==> src/rtl/ram_burst_reader.sv <==
// rtl/ram_burst_reader.sv - sequential RAM burst reader with a credit-limited 4-deep output stream FIFO
module ram_burst_reader #(
  parameter int ADDR_WIDTH = 12,
  parameter int DATA_WIDTH = 32,
  parameter int LEN_WIDTH  = 13
) (
  input  logic                  clk,
  input  logic                  rst,
  input  logic                  start,
  input  logic [ADDR_WIDTH-1:0] start_addr,
  input  logic [LEN_WIDTH-1:0]  length,
  output logic                  busy,
  output logic                  done,
  output logic [ADDR_WIDTH-1:0] ram_addr,
  output logic                  ram_we,
  output logic [DATA_WIDTH-1:0] ram_data_in,
  input  logic [DATA_WIDTH-1:0] ram_data_out,
  output logic                  m_valid,
  output logic [DATA_WIDTH-1:0] m_data,
  output logic                  m_last,
  input  logic                  m_ready
);

  typedef enum logic [1:0] {IDLE, ISSUE, DRAIN, DONE} state_t;

  state_t                state;
  logic [ADDR_WIDTH-1:0] base_addr;
  logic [LEN_WIDTH-1:0]  len_r;
  logic [LEN_WIDTH-1:0]  issued_cnt;
  logic [LEN_WIDTH-1:0]  beat_cnt;
  logic [1:0]            pipe;
  logic [DATA_WIDTH-1:0] fifo [4];
  logic [1:0]            wptr;
  logic [1:0]            rptr;
  logic [2:0]            fcount;
  logic [3:0]            occupancy;
  logic                  can_issue;
  logic                  push;
  logic                  pop;

  // Credits count words already in the FIFO plus reads still in the RAM pipe.
  assign occupancy = {1'b0, fcount} + {3'b0, pipe[0]} + {3'b0, pipe[1]};
  assign can_issue = (state == ISSUE) && (issued_cnt < len_r) && (occupancy < 4'd4);
  assign push      = pipe[1];
  assign pop       = m_valid && m_ready;

  assign m_valid     = (fcount != 3'd0);
  assign m_data      = fifo[rptr];
  assign m_last      = m_valid && (beat_cnt == len_r - LEN_WIDTH'(1));
  assign ram_we      = 1'b0;
  assign ram_data_in = '0;

  always_ff @(posedge clk) begin
    if (rst) begin
      state      <= IDLE;
      busy       <= 1'b0;
      done       <= 1'b0;
      ram_addr   <= '0;
      base_addr  <= '0;
      len_r      <= '0;
      issued_cnt <= '0;
      beat_cnt   <= '0;
      pipe       <= 2'b00;
      wptr       <= 2'd0;
      rptr       <= 2'd0;
      fcount     <= 3'd0;
      for (int i = 0; i < 4; i++) fifo[i] <= '0;
    end else begin
      pipe <= {pipe[0], 1'b0};

      if (push) begin
        fifo[wptr] <= ram_data_out;
        wptr       <= wptr + 2'd1;
      end
      if (pop) begin
        rptr     <= rptr + 2'd1;
        beat_cnt <= beat_cnt + LEN_WIDTH'(1);
      end
      case ({push, pop})
        2'b10:   fcount <= fcount + 3'd1;
        2'b01:   fcount <= fcount - 3'd1;
        default: fcount <= fcount;
      endcase

      case (state)
        IDLE: begin
          if (start) begin
            base_addr <= start_addr;
            len_r     <= length;
            beat_cnt  <= '0;
            if (length == '0) begin
              state <= DONE;
              done  <= 1'b1;
            end else begin
              // The first read goes out on the accepting edge so data lands in cycle 2.
              state      <= ISSUE;
              busy       <= 1'b1;
              ram_addr   <= start_addr;
              issued_cnt <= LEN_WIDTH'(1);
              pipe       <= {pipe[0], 1'b1};
            end
          end
        end
        ISSUE: begin
          if (can_issue) begin
            ram_addr   <= base_addr + issued_cnt[ADDR_WIDTH-1:0];
            issued_cnt <= issued_cnt + LEN_WIDTH'(1);
            pipe       <= {pipe[0], 1'b1};
          end
          if (issued_cnt == len_r) state <= DRAIN;
        end
        DRAIN: begin
          if (pop && m_last) begin
            state <= DONE;
            busy  <= 1'b0;
            done  <= 1'b1;
          end
        end
        DONE: begin
          done  <= 1'b0;
          state <= IDLE;
        end
        default: state <= IDLE;
      endcase
    end
  end

endmodule

==> config.mk <==
export PLATFORM = ihp-sg13g2
export DESIGN_NAME = ram_burst_reader
export DESIGN_NICKNAME = d
export VERILOG_FILES = /design/src/rtl/ram_burst_reader.sv
export SDC_FILE = /design/constraint.sdc
export NUM_CORES = 1
export LEC_CHECK = 0
export ABC_CLOCK_PERIOD_IN_PS = 1810
export BUFFER_PORTS_ARGS = -buffer_cell sg13g2_buf_2
export CAP_MARGIN = 20
export CORE_UTILIZATION = 30
export DETAILED_ROUTE_END_ITERATION = 6
export GPL_TIMING_DRIVEN = 1
export HOLD_SLACK_MARGIN = 0.1
export PLACE_DENSITY = 0.57
export SLEW_MARGIN = 15
export SYNTH_ARGS = -nofsm -noshare
export SYNTH_HDL_FRONTEND = slang
export SYNTH_SLANG_ARGS = --single-unit
==> constraint.sdc <==
create_clock -name clk -period 1.81 [get_ports clk]
set_input_delay 0.362 -clock clk [delete_from_list [all_inputs] [get_ports clk]]
set_output_delay 0.362 -clock clk [all_outputs]
set_load 0.02 [all_outputs]
# ---- Word-level counts from Yosys, hierarchy flattened
# Memories as Yosys holds them, arrays and structs flattened. A register that Yosys moved wholly into a read port is not among the register bits.
# Cells that the tools add are included.
dict set report word_totals {
  reg_bits 76
  ram_bits 128
  in_bits 61
  output_inout_bits 81
  elab_cells 95
  mem_count 1
}
dict set report op_classes {
  add_sub_neg 10
  n_lt_le_gt_ge 2
  n_eq_ne 13
  n_mux 39
  n_reduce_logical 18
}
# name words width read_ports rd_clocked_by_memory_dff wr line
set mem_list {}
lappend mem_list {fifo 4 32 1 1 4 32} ;# logic [DATA_WIDTH-1:0] fifo [4];
# operator count
set ops {}
lappend ops {{13-bit 2-to-1 mux} 6}
lappend ops {{12-bit 2-to-1 mux} 3}
lappend ops {{32-bit 2-to-1 mux} 1}
lappend ops {{32-bit OR reduction} 1}
lappend ops {{13-bit by 1-bit adder with 13-bit output (second input constant)} 2}
lappend ops {{13-bit == test} 2}
lappend ops {{13-bit one-hot mux with 2 select lines} 1}
lappend ops {{12-bit one-hot mux with 2 select lines} 1}
lappend ops {{1-bit 2-to-1 mux} 15}
lappend ops {{2-bit 2-to-1 mux} 7}
lappend ops {{13-bit zero test} 1}
lappend ops {{13-bit less-than comparator} 1}
lappend ops {{13-bit by 1-bit subtractor with 13-bit output (second input constant)} 1}
lappend ops {{12-bit adder} 1}
lappend ops {{4-bit AND reduction} 3}
lappend ops {{2-bit != test (second input constant)} 5}
lappend ops {{2-bit one-hot mux with 4 select lines} 1}
lappend ops {{2-bit == test (second input constant)} 3}
lappend ops {{3-bit one-hot mux with 2 select lines} 1}
lappend ops {{2-bit nonzero test} 3}
lappend ops {{3-bit nonzero test} 2}
lappend ops {{1-bit logical AND} 5}
lappend ops {{2-bit by 1-bit adder with 2-bit output (second input constant)} 2}
lappend ops {{3-bit by 1-bit adder with 4-bit output} 1}
lappend ops {{11 further kinds} 13}

# ---- Longest topological paths before layout
# Gate-level depths: netlist of the first run.
dict set report logic_depth {
  word_depth 6
  ltp_mapped 13
  ltp_nobuf 8
}

# ---- Worst setup path before layout of the first run
# No wires, ideal clock.
dict set report synth_timing {
  kind {reg-to-reg}
  startpoint {register len_r[0]}
  endpoint {register state[0]}
  setup_time_ns 0.131
  arrival_time_ns 1.549
  required_time_ns 1.679
  path_slack_ns 0.130
  path_stages_with_launch 9
  n_path_buf 1
  period_less_slack_ns 1.680
  cell_sequence {dfrbpq_1 -> buf_4 -> or4_1 -> nor4_2 -> mux2_1 -> or4_1 -> nor4_2 -> a221oi_1 -> nor3_1}
}
dict set report synth_between {
  elab_chain_len 6
  word_cells_on_any_way 8
  cone_classes {add/sub: 1; eq/ne: 4; reduce/logical: 3}
}
# element line
set synth_lines {}
lappend synth_lines {{start, declared} 28} ;# logic [LEN_WIDTH-1:0] len_r;
lappend synth_lines {{start signal, assigned} 89} ;# len_r <= length;
lappend synth_lines {{13-bit by 1-bit subtractor with 13-bit output} 49} ;# assign m_last = m_valid && (beat_cnt == len_r - LEN_WIDTH'(1));
lappend synth_lines {{13-bit == test} 49}
lappend synth_lines {{1-bit logical AND} 49}
lappend synth_lines {{named net m_last} 20} ;# output logic m_last,
lappend synth_lines {{1-bit logical AND} 113} ;# if (pop && m_last) begin
lappend synth_lines {{2-bit != test (no source line)} n/a}
lappend synth_lines {{3-bit AND reduction (no source line)} n/a}
lappend synth_lines {{end signal, assigned} 55} ;# state <= IDLE;
lappend synth_lines {{end signal, assigned} 114} ;# state <= DONE;
lappend synth_lines {{end signal, assigned} 121} ;# state <= IDLE;
lappend synth_lines {{end, declared} 26} ;# state_t state;
# The timed path passes the listed nets, and every way through them passes these cells.
# A chain may end at the register's enable or synchronous reset.

# ---- Worst setup path in the final report of the first run
dict set report layout_timing {
  startpoint {register len_r[0]}
  endpoint {output port m_last}
}
dict set report layout_between {
  elab_chain_len 3
}
# element line
set layout_lines {}
lappend layout_lines {{13-bit by 1-bit subtractor with 13-bit output} 49}
lappend layout_lines {{13-bit == test} 49}
lappend layout_lines {{1-bit logical AND} 49}
lappend layout_lines {{end, declared} 20}
# No other way between the ends.

==> report_table.html, run 1 <==
<table>
<tr><th>Metric</th><th>Value</th></tr>
<tr><th colspan="2">Clock tree</th></tr>
<tr><td>CTS Sinks</td><td>206</td></tr>
<tr><td>Number of hold-repair buffers added at the cts stage</td><td>0</td></tr>
<tr><td>CTS H-tree depth</td><td>2</td></tr>
<tr><td>TritonCTS buffer count</td><td>31</td></tr>
<tr><td>Clock tree from TritonCTS</td><td>done</td></tr>
<tr><td>CTS clock-pin slew for the worst setup and hold paths</td><td>0.03 ns</td></tr>
<tr><td>Number of buffers on the longest clock path</td><td>3</td></tr>
<tr><td>Root buf cell</td><td>sg13g2_buf_8</td></tr>
<tr><td>Latest clock arrival within the worst-skew pair</td><td>0.31 ns</td></tr>
<tr><th colspan="2">STA</th></tr>
<tr><td>Final critical-path required period</td><td>1.95 ns</td></tr>
<tr><td>Setup slack of the critical path after layout</td><td>-0.139 ns</td></tr>
<tr><td>Setup total negative slack</td><td>-0.139 ns</td></tr>
<tr><td>Setup repair after global routing missed its margin</td><td>true</td></tr>
<tr><td>Worst clock skew</td><td>0.0125 ns</td></tr>
<tr><td>Final setup violation count</td><td>1</td></tr>
<tr><td>Worst Max-Slew Pin Slew</td><td>0.396 ns</td></tr>
<tr><td>Highest Clock Rate</td><td>513 MHz</td></tr>
<tr><td>Endpoints failing hold</td><td>0</td></tr>
<tr><td>Post-route fraction of the period consumed by the critical path</td><td>108%</td></tr>
<tr><td>Max-fanout violation count</td><td>0</td></tr>
<tr><td>Relative slew slack</td><td>84.2%</td></tr>
<tr><td>Max-slew violation count</td><td>0</td></tr>
<tr><th colspan="2">Place</th></tr>
<tr><td>Count of input and output buffers</td><td>108</td></tr>
<tr><td>Area after detailed placement</td><td>22400 µm²</td></tr>
<tr><td>Post-detailed-placement half-perimeter wirelength</td><td>31.1 mm</td></tr>
<tr><td>GP Congestion</td><td>0.512</td></tr>
<tr><th colspan="2">Pwr</th></tr>
<tr><td>Sequential cell fraction of total power</td><td>54.4%</td></tr>
<tr><td>Portion of total power attributed to the clock network</td><td>31.8%</td></tr>
<tr><td>Worst vdd ir</td><td>0.0150 V</td></tr>
<tr><td>Sw Share</td><td>18.7%</td></tr>
<tr><td>Power per standard cell area</td><td>503 nW/µm²</td></tr>
<tr><td>Cell internal power dissipation</td><td>9740 µW</td></tr>
<tr><td>Cell leakage power</td><td>2.66 µW</td></tr>
<tr><td>Net switching power</td><td>2250 µW</td></tr>
<tr><td>Combinational fraction of design power</td><td>13.8%</td></tr>
<tr><th colspan="2">Synth</th></tr>
<tr><td>Multiplexer fraction of the synthesized cell area</td><td>6.60%</td></tr>
<tr><td>Most frequently used flop master after synthesis</td><td>sg13g2_dfrbpq_1</td></tr>
<tr><td>Number of distinct standard cells referenced by the synthesized netlist</td><td>36</td></tr>
<tr><td>#FFs+latches synth</td><td>206</td></tr>
<tr><td>Mean instance size in the synthesized netlist</td><td>17.0 µm²</td></tr>
<tr><td>Xor and xnor area share after synthesis</td><td>4.52%</td></tr>
<tr><td>Proportion of synthesized chip area in sequential cells</td><td>51.5%</td></tr>
<tr><td>Simple-gate portion of the synthesized area</td><td>19.0%</td></tr>
<tr><td>Dominant combinational cell family by area after synthesis</td><td>simple AND/OR/NAND/NOR gates</td></tr>
<tr><td>Synth Cell Area</td><td>19600 µm²</td></tr>
<tr><td>Gate Count Post-Synth</td><td>1151</td></tr>
<tr><td>Ys Warns</td><td>1</td></tr>
<tr><td>Post-synthesis compound-gate area fraction</td><td>11.9%</td></tr>
<tr><th colspan="2">Floorplanning</th></tr>
<tr><td>Height of the chip</td><td>291 µm</td></tr>
<tr><td>Count of boundary I/O pins</td><td>142</td></tr>
<tr><td>Die ar.</td><td>84400 µm²</td></tr>
<tr><td>Standard-cell row count</td><td>67</td></tr>
<tr><td>Num tapcells</td><td>0</td></tr>
<tr><td>Core region area</td><td>64600 µm²</td></tr>
<tr><td>Width of the chip</td><td>291 µm</td></tr>
<tr><td>Starting density of the core</td><td>30.3%</td></tr>
<tr><th colspan="2">Routing</th></tr>
<tr><td>Sum of routed wire length over all layers</td><td>39.7 mm</td></tr>
<tr><td>Routed Antenna Nets</td><td>0</td></tr>
<tr><td>Router iterations before antenna repair</td><td>4</td></tr>
<tr><td>Wire length on Metal4</td><td>573 µm</td></tr>
<tr><td>Amount of wire on Metal3 after detailed routing</td><td>17.8 mm</td></tr>
<tr><td>Routed wirelength normalized by instance count</td><td>25.8 µm</td></tr>
<tr><td>Metal2 wire length</td><td>21.3 mm</td></tr>
<tr><td>Number of DRC markers after the initial detailed-route iteration</td><td>426</td></tr>
<tr><td>Routed vias</td><td>8574</td></tr>
<tr><td>Vias/cell</td><td>5.58</td></tr>
<tr><td>Topmost layer with routed signal wires</td><td>Metal4</td></tr>
<tr><td>DRC violation count after routing</td><td>0</td></tr>
<tr><th colspan="2">Layout</th></tr>
<tr><td>Final std cell area, no fill</td><td>23800 µm²</td></tr>
<tr><td>Net count reported at finish</td><td>1596</td></tr>
<tr><td>Synthesis-to-finish area growth</td><td>21.6%</td></tr>
<tr><td>Diode insertion count for antenna repair</td><td>0</td></tr>
<tr><td>Highest-count cells in the layout ignoring fill and taps</td><td>sg13g2_tiehi (206), sg13g2_dfrbpq_1 (202), sg13g2_nand2_1 (190)</td></tr>
<tr><td>Layout Utilization</td><td>36.9%</td></tr>
<tr><td>Share of cells above drive strength 1</td><td>12.1%</td></tr>
<tr><td>Number of fill cells</td><td>4065</td></tr>
<tr><td>Most common cell after layout, fill and taps aside</td><td>sg13g2_tiehi</td></tr>
<tr><th colspan="2">Global routing</th></tr>
<tr><td>Total global routing track utilization</td><td>6.03%</td></tr>
<tr><td>First-pass GRT wire length</td><td>60.8 mm</td></tr>
<tr><td>Number of antenna violations at the first check in global routing</td><td>0</td></tr>
<tr><td>Grt ovf</td><td>0</td></tr>
<tr><td>Maximum number of pins on one net before global-route repair</td><td>9</td></tr>
<tr><td>Via count of the first global-routing pass</td><td>8903</td></tr>
<tr><th colspan="2">Hold path</th></tr>
<tr><td>WHS Path Cells</td><td>3</td></tr>
<tr><td>Worst hold path type</td><td>primary input to flip-flop</td></tr>
<tr><th colspan="2">Worst setup path</th></tr>
<tr><td>Data arrival, critical path</td><td>1.59 ns</td></tr>
<tr><td>Worst reg2reg path depth</td><td>10</td></tr>
<tr><td>Critical setup path kind</td><td>flip-flop to output pin</td></tr>
<tr><td>Critical Path Start Type</td><td>flip-flop</td></tr>
<tr><td>CP endpoint kind</td><td>output pin</td></tr>
<tr><td>Worst endpoint required time</td><td>1.45 ns</td></tr>
<tr><td>Maximum fanout along the worst path</td><td>4</td></tr>
<tr><th colspan="2">Run status</th></tr>
<tr><td>Result of the run</td><td>finished with violations</td></tr>
<tr><td>Failing checks</td><td>negative setup slack</td></tr>
<tr><th colspan="2">Flow run</th></tr>
<tr><td>Maxcap violations</td><td>0</td></tr>
</table>
worst max-delay path: stages, from the launching register on:
cell and delay [ns]:
sg13g2_dfrbpq_2 0.19, sg13g2_or4_1 0.23, sg13g2_nor4_2 0.13, sg13g2_buf_1 0.12, sg13g2_and2_1 0.10, sg13g2_and3_1 0.12
sg13g2_a221oi_1 0.09, sg13g2_nor4_2 0.15, sg13g2_buf_2 0.15
registers in the layout, summed over array words and instances, names as in the netlist, 2 cells and up, named ones only:
register and cells:
beat_cnt 13, rptr 2, base_addr 12, ram_addr 12, len_r 13, pipe 2, wptr 2, issued_cnt 13
fcount 3, fifo 128, state 2
final cells by class:
| type | instances | area, µm² | area share, % |
|---|---|---|---|
| Multi-Input combinational cell | 783 | 8250 | 34.7 |
| Tie cell | 239 | 1730 | 7.28 |
| Timing Repair Buffer | 247 | 2180 | 9.17 |
| Inverter | 27 | 149 | 0.625 |
| Clock inverter | 1 | 7.26 | 0.0305 |
| Sequential cell | 206 | 10100 | 42.4 |
| Clock buffer | 33 | 1390 | 5.83 |
final timing paths:
| check | from | endpoint | slack [ns] |
|---|---|---|---|
| max | len_r[0] | m_last | -0.14 |
| min | length[2] | len_r[2] | 0.23 |
| max reg2reg | len_r[12] | issued_cnt[10] | 0.12 |
| min reg2reg | pipe[0] | pipe[1] | 0.28 |
timing repair:
action / 4_1_cts / 5_1_grt
endpoints found under the setup margin: 1 / 5
pin swaps: 5 / 4
setup buffers: 3 / 2
hold endpoints to repair: 0 / 0
gates resized for setup: 5 / 3
through the flow:
| stage | power, µW | setup slack [ns] | cells | hold slack [ns] |
|---|---|---|---|---|
| after floorplan | 7850 | 0.130 | 1388 | 0.262 |
| after global placement | 8210 | 0.105 | 1498 | 0.271 |
| after detailed placement | 8220 | 0.0633 | 1498 | 0.276 |
| after CTS | 12100 | -0.168 | 1535 | 0.200 |
| after global routing | 12400 | -0.274 | 1536 | 0.200 |
| final | 12000 | -0.139 | 1536 | 0.234 |
routing by layer:
metal,global-route usage [%],vias to the layer above
Metal5,0,-
Metal4,0,0
Metal3,9.94,97
Metal1,-,4660
Metal2,14.6,3817
synth_stat cells, types with 18 or more instances:
library cell | number | area, µm²
sg13g2_a21oi_1 | 66 | 599
sg13g2_o21ai_1 | 159 | 1440
sg13g2_buf_1 | 108 | 784
sg13g2_nor3_1 | 18 | 163
sg13g2_dfrbpq_1 | 206 | 10100
sg13g2_inv_1 | 26 | 142
sg13g2_nor2_1 | 54 | 392
sg13g2_nand2_1 | 190 | 1380
sg13g2_xnor2_1 | 46 | 668
sg13g2_mux4_1 | 32 | 1220
sg13g2_nand2b_1 | 18 | 163
sg13g2_nand3_1 | 77 | 699
power by group through the flow:
| stage | registers (µW) | clock network (µW) | logic, µW |
|---|---|---|---|
| global route | 6540 | 4050 | 1780 |
| global placement | 6570 | 0 | 1640 |
| finish | 6520 | 3810 | 1660 |
| detailed placement | 6570 | 0 | 1650 |
| floorplan | 6530 | 0 | 1310 |
| CTS | 6520 | 3880 | 1660 |
cells by family (layout without fill, tap and decap cells):
logic type	after synthesis	count (layout)
AOI/OAI and AO/OA	248	248
xor gates and xnor gates	61	61
buffers and inverters	160	308
DFF	206	206
muxes	36	36
other	2	239
and+or+nand+nor	438	438
(Power assumes the default switching activity.)
==> run 2, diff against run 1 <==
--- a/config.mk
+++ b/config.mk
@@ -8,11 +8,11 @@
 export ABC_CLOCK_PERIOD_IN_PS = 1810
 export BUFFER_PORTS_ARGS = -buffer_cell sg13g2_buf_2
 export CAP_MARGIN = 20
-export CORE_UTILIZATION = 30
+export CORE_UTILIZATION = 58
 export DETAILED_ROUTE_END_ITERATION = 6
 export GPL_TIMING_DRIVEN = 1
 export HOLD_SLACK_MARGIN = 0.1
-export PLACE_DENSITY = 0.57
+export PLACE_DENSITY = 0.92
 export SLEW_MARGIN = 15
 export SYNTH_ARGS = -nofsm -noshare
 export SYNTH_HDL_FRONTEND = slang
==> run 2 against run 1 <==
The run still ends with negative setup slack unresolved. Via count is 7.1% higher. Flip-flop and latch count stayed put. Sequential share of layout area is 0.37 points higher. Critical endpoint unchanged. Worst setup slack better by 0.014 ns. Count of clock-buffer cells in the layout stayed put. Maximum frequency is 0.72% higher. Core utilization is 34 points higher. Power is 1.0% lower.
==> report_table.html, run 2 (synthesis gave the netlist of run 1 again) <==
<table>
<tr><th>Metric</th><th>Value</th></tr>
<tr><th colspan="2">Run status</th></tr>
<tr><td>Result of the run</td><td>finished with violations (unchanged)</td></tr>
<tr><td>Failing checks</td><td>negative setup slack (unchanged)</td></tr>
<tr><th colspan="2">Worst setup path</th></tr>
<tr><td>Critical setup path kind</td><td>flip-flop to output pin (unchanged)</td></tr>
<tr><td>Maximum fanout along the worst path</td><td>6 (was 4)</td></tr>
<tr><td>Data arrival, critical path</td><td>1.57 ns (was 1.59 ns)</td></tr>
<tr><td>Critical Path Start Type</td><td>flip-flop (unchanged)</td></tr>
<tr><td>Worst endpoint required time</td><td>1.45 ns (about the same)</td></tr>
<tr><td>CP endpoint kind</td><td>output pin (unchanged)</td></tr>
<tr><th colspan="2">Floorplanning</th></tr>
<tr><td>Num tapcells</td><td>0 (unchanged)</td></tr>
<tr><td>Starting density of the core</td><td>58.9% (was 30.3%)</td></tr>
<tr><td>Height of the chip</td><td>219 µm (was 291 µm)</td></tr>
<tr><td>Standard-cell row count</td><td>48 (was 67)</td></tr>
<tr><td>Width of the chip</td><td>219 µm (was 291 µm)</td></tr>
<tr><td>Count of boundary I/O pins</td><td>142 (unchanged)</td></tr>
<tr><td>Core region area</td><td>33300 µm² (was 64600 µm²)</td></tr>
<tr><td>Die ar.</td><td>47900 µm² (was 84400 µm²)</td></tr>
<tr><th colspan="2">Global routing</th></tr>
<tr><td>Via count of the first global-routing pass</td><td>9104 (was 8903)</td></tr>
<tr><td>Maximum number of pins on one net before global-route repair</td><td>9 (unchanged)</td></tr>
<tr><td>Total global routing track utilization</td><td>10.7% (was 6.03%)</td></tr>
<tr><td>Number of antenna violations at the first check in global routing</td><td>0 (unchanged)</td></tr>
<tr><td>Grt ovf</td><td>0 (unchanged)</td></tr>
<tr><td>First-pass GRT wire length</td><td>61.9 mm (was 60.8 mm)</td></tr>
<tr><th colspan="2">Clock tree</th></tr>
<tr><td>Root buf cell</td><td>sg13g2_buf_8 (unchanged)</td></tr>
<tr><td>CTS H-tree depth</td><td>2 (unchanged)</td></tr>
<tr><td>CTS Sinks</td><td>206 (unchanged)</td></tr>
<tr><td>Clock tree from TritonCTS</td><td>done (unchanged)</td></tr>
<tr><td>TritonCTS buffer count</td><td>31 (unchanged)</td></tr>
<tr><td>Number of hold-repair buffers added at the cts stage</td><td>0 (unchanged)</td></tr>
<tr><td>Number of buffers on the longest clock path</td><td>3 (unchanged)</td></tr>
<tr><td>Latest clock arrival within the worst-skew pair</td><td>0.30 ns (was 0.31 ns)</td></tr>
<tr><td>CTS clock-pin slew for the worst setup and hold paths</td><td>0.03 ns (about the same)</td></tr>
<tr><th colspan="2">STA</th></tr>
<tr><td>Final setup violation count</td><td>1 (unchanged)</td></tr>
<tr><td>Worst Max-Slew Pin Slew</td><td>0.367 ns (was 0.396 ns)</td></tr>
<tr><td>Max-slew violation count</td><td>0 (unchanged)</td></tr>
<tr><td>Setup slack of the critical path after layout</td><td>-0.125 ns (was -0.139 ns)</td></tr>
<tr><td>Relative slew slack</td><td>85.4% (was 84.2%)</td></tr>
<tr><td>Worst clock skew</td><td>0.00889 ns (was 0.0125 ns)</td></tr>
<tr><td>Final critical-path required period</td><td>1.93 ns (was 1.95 ns)</td></tr>
<tr><td>Setup repair after global routing missed its margin</td><td>true (unchanged)</td></tr>
<tr><td>Highest Clock Rate</td><td>517 MHz (was 513 MHz)</td></tr>
<tr><td>Max-fanout violation count</td><td>0 (unchanged)</td></tr>
<tr><td>Post-route fraction of the period consumed by the critical path</td><td>107% (was 108%)</td></tr>
<tr><td>Endpoints failing hold</td><td>0 (unchanged)</td></tr>
<tr><th colspan="2">Routing</th></tr>
<tr><td>Vias/cell</td><td>6.02 (was 5.58)</td></tr>
<tr><td>Routed wirelength normalized by instance count</td><td>26.1 µm (was 25.8 µm)</td></tr>
<tr><td>Routed vias</td><td>9181 (was 8574)</td></tr>
<tr><td>Sum of routed wire length over all layers</td><td>39.8 mm (was 39.7 mm)</td></tr>
<tr><td>Metal2 wire length</td><td>22.5 mm (was 21.3 mm)</td></tr>
<tr><td>DRC violation count after routing</td><td>0 (unchanged)</td></tr>
<tr><td>Router iterations before antenna repair</td><td>5 (was 4)</td></tr>
<tr><td>Routed Antenna Nets</td><td>0 (unchanged)</td></tr>
<tr><td>Amount of wire on Metal3 after detailed routing</td><td>15.2 mm (was 17.8 mm)</td></tr>
<tr><td>Number of DRC markers after the initial detailed-route iteration</td><td>651 (was 426)</td></tr>
<tr><td>Wire length on Metal4</td><td>2.14 mm (was 573 µm)</td></tr>
<tr><th colspan="2">Hold path</th></tr>
<tr><td>Worst hold path type</td><td>primary input to flip-flop (unchanged)</td></tr>
<tr><th colspan="2">Layout</th></tr>
<tr><td>Number of standard cells in the layout, taps in and fillers out</td><td>1525 (was 1536)</td></tr>
<tr><td>Diode insertion count for antenna repair</td><td>0 (unchanged)</td></tr>
<tr><td>Synthesis-to-finish area growth</td><td>20.5% (was 21.6%)</td></tr>
<tr><td>Final std cell area, no fill</td><td>23600 µm² (was 23800 µm²)</td></tr>
<tr><td>Reg with most FFs</td><td>fifo (unchanged)</td></tr>
<tr><td>Max FFs per register</td><td>128 (unchanged)</td></tr>
<tr><td>Share of cells above drive strength 1</td><td>11.4% (was 12.1%)</td></tr>
<tr><td>Highest-count cells in the layout ignoring fill and taps</td><td>sg13g2_tiehi (206), sg13g2_dfrbpq_1 (201), sg13g2_nand2_1 (190) (was sg13g2_tiehi (206), sg13g2_dfrbpq_1 (202), sg13g2_nand2_1 (190))</td></tr>
<tr><td>Most common cell after layout, fill and taps aside</td><td>sg13g2_tiehi (unchanged)</td></tr>
<tr><td>Layout Utilization</td><td>71.0% (was 36.9%)</td></tr>
<tr><td>Net count reported at finish</td><td>1585 (was 1596)</td></tr>
<tr><th colspan="2">Place</th></tr>
<tr><td>Post-detailed-placement half-perimeter wirelength</td><td>29.7 mm (was 31.1 mm)</td></tr>
<tr><td>Number of cells after detailed placement</td><td>1485 (was 1498)</td></tr>
<tr><td>Pre-CTS worst setup slack</td><td>0.0479 ns (was 0.0633 ns)</td></tr>
<tr><td>Count of input and output buffers</td><td>108 (unchanged)</td></tr>
<tr><td>Area after detailed placement</td><td>22100 µm² (was 22400 µm²)</td></tr>
<tr><td>GP Congestion</td><td>0.502 (was 0.512)</td></tr>
<tr><th colspan="2">Pwr</th></tr>
<tr><td>Power per standard cell area</td><td>502 nW/µm² (was 503 nW/µm²)</td></tr>
<tr><td>Cell leakage power</td><td>0.753 µW (was 2.66 µW)</td></tr>
<tr><td>Worst vdd ir</td><td>0.0106 V (was 0.0150 V)</td></tr>
<tr><th colspan="2">Flow run</th></tr>
<tr><td>Maxcap violations</td><td>0 (unchanged)</td></tr>
</table>
[run 2: worst paths after layout]
kind	startpoint	endpoint	slack [ns]	depth (start not counted)
min reg2reg	fifo[3][10]	fifo[3][10]	0.28	2
min	length[0]	len_r[0]	0.24	3
max reg2reg	len_r[12]	ram_addr[10]	0.13	9
max	len_r[2]	m_last	-0.12	6
[run 2: timing repair]
action,4_1_cts,5_1_grt
setup buffers,9,3
gates resized for setup,8,5
endpoints found under the hold margin,0,0
pin swaps,9,9
endpoints found under the setup margin,1,14
[run 2: area by class of cell]
class / instances / area [µm²]
sequential: 206 / 10100
fill: 1441 / 9660
inverter: 27 / 151
tie: 239 / 1730
multi-input combinational: 783 / 8240
clock buffer: 33 / 1390
timing repair buffer: 236 / 1980
clock inverter: 1 / 7.26
[run 2: metrics by stage]
stage	setup TNS [ns]	hold slack [ns]	power [µW]
floorplan	0	0.262	7850
global placement	0	0.271	8080
detailed placement	0	0.277	8120
CTS	-0.182	0.222	11900
global route	-0.225	0.225	12200
finish	-0.125	0.240	11900
[run 2: power breakdown]
part           switching, µW  total [µW]  internal [µW]
Combinational            743        1590            842
Clock                   1310        3750           2440
Sequential               122        6530           6410
[run 2: critical path, cell delays in order (launching register included)]
cell	delay, ns
sg13g2_dfrbpq_2	0.21
sg13g2_or4_1	0.24
sg13g2_nor4_2	0.16
sg13g2_mux2_1	0.20
sg13g2_or4_1	0.17
sg13g2_nor4_2	0.16
sg13g2_buf_2	0.15
[run 2: layer usage]
layer,vias up,GRT usage [%],share of wire (%)
Metal1,4628,-,-
Metal2,4166,29.9,57
Metal3,387,14.6,38
Metal4,0,0.0920,5.4
Metal5,-,0,0
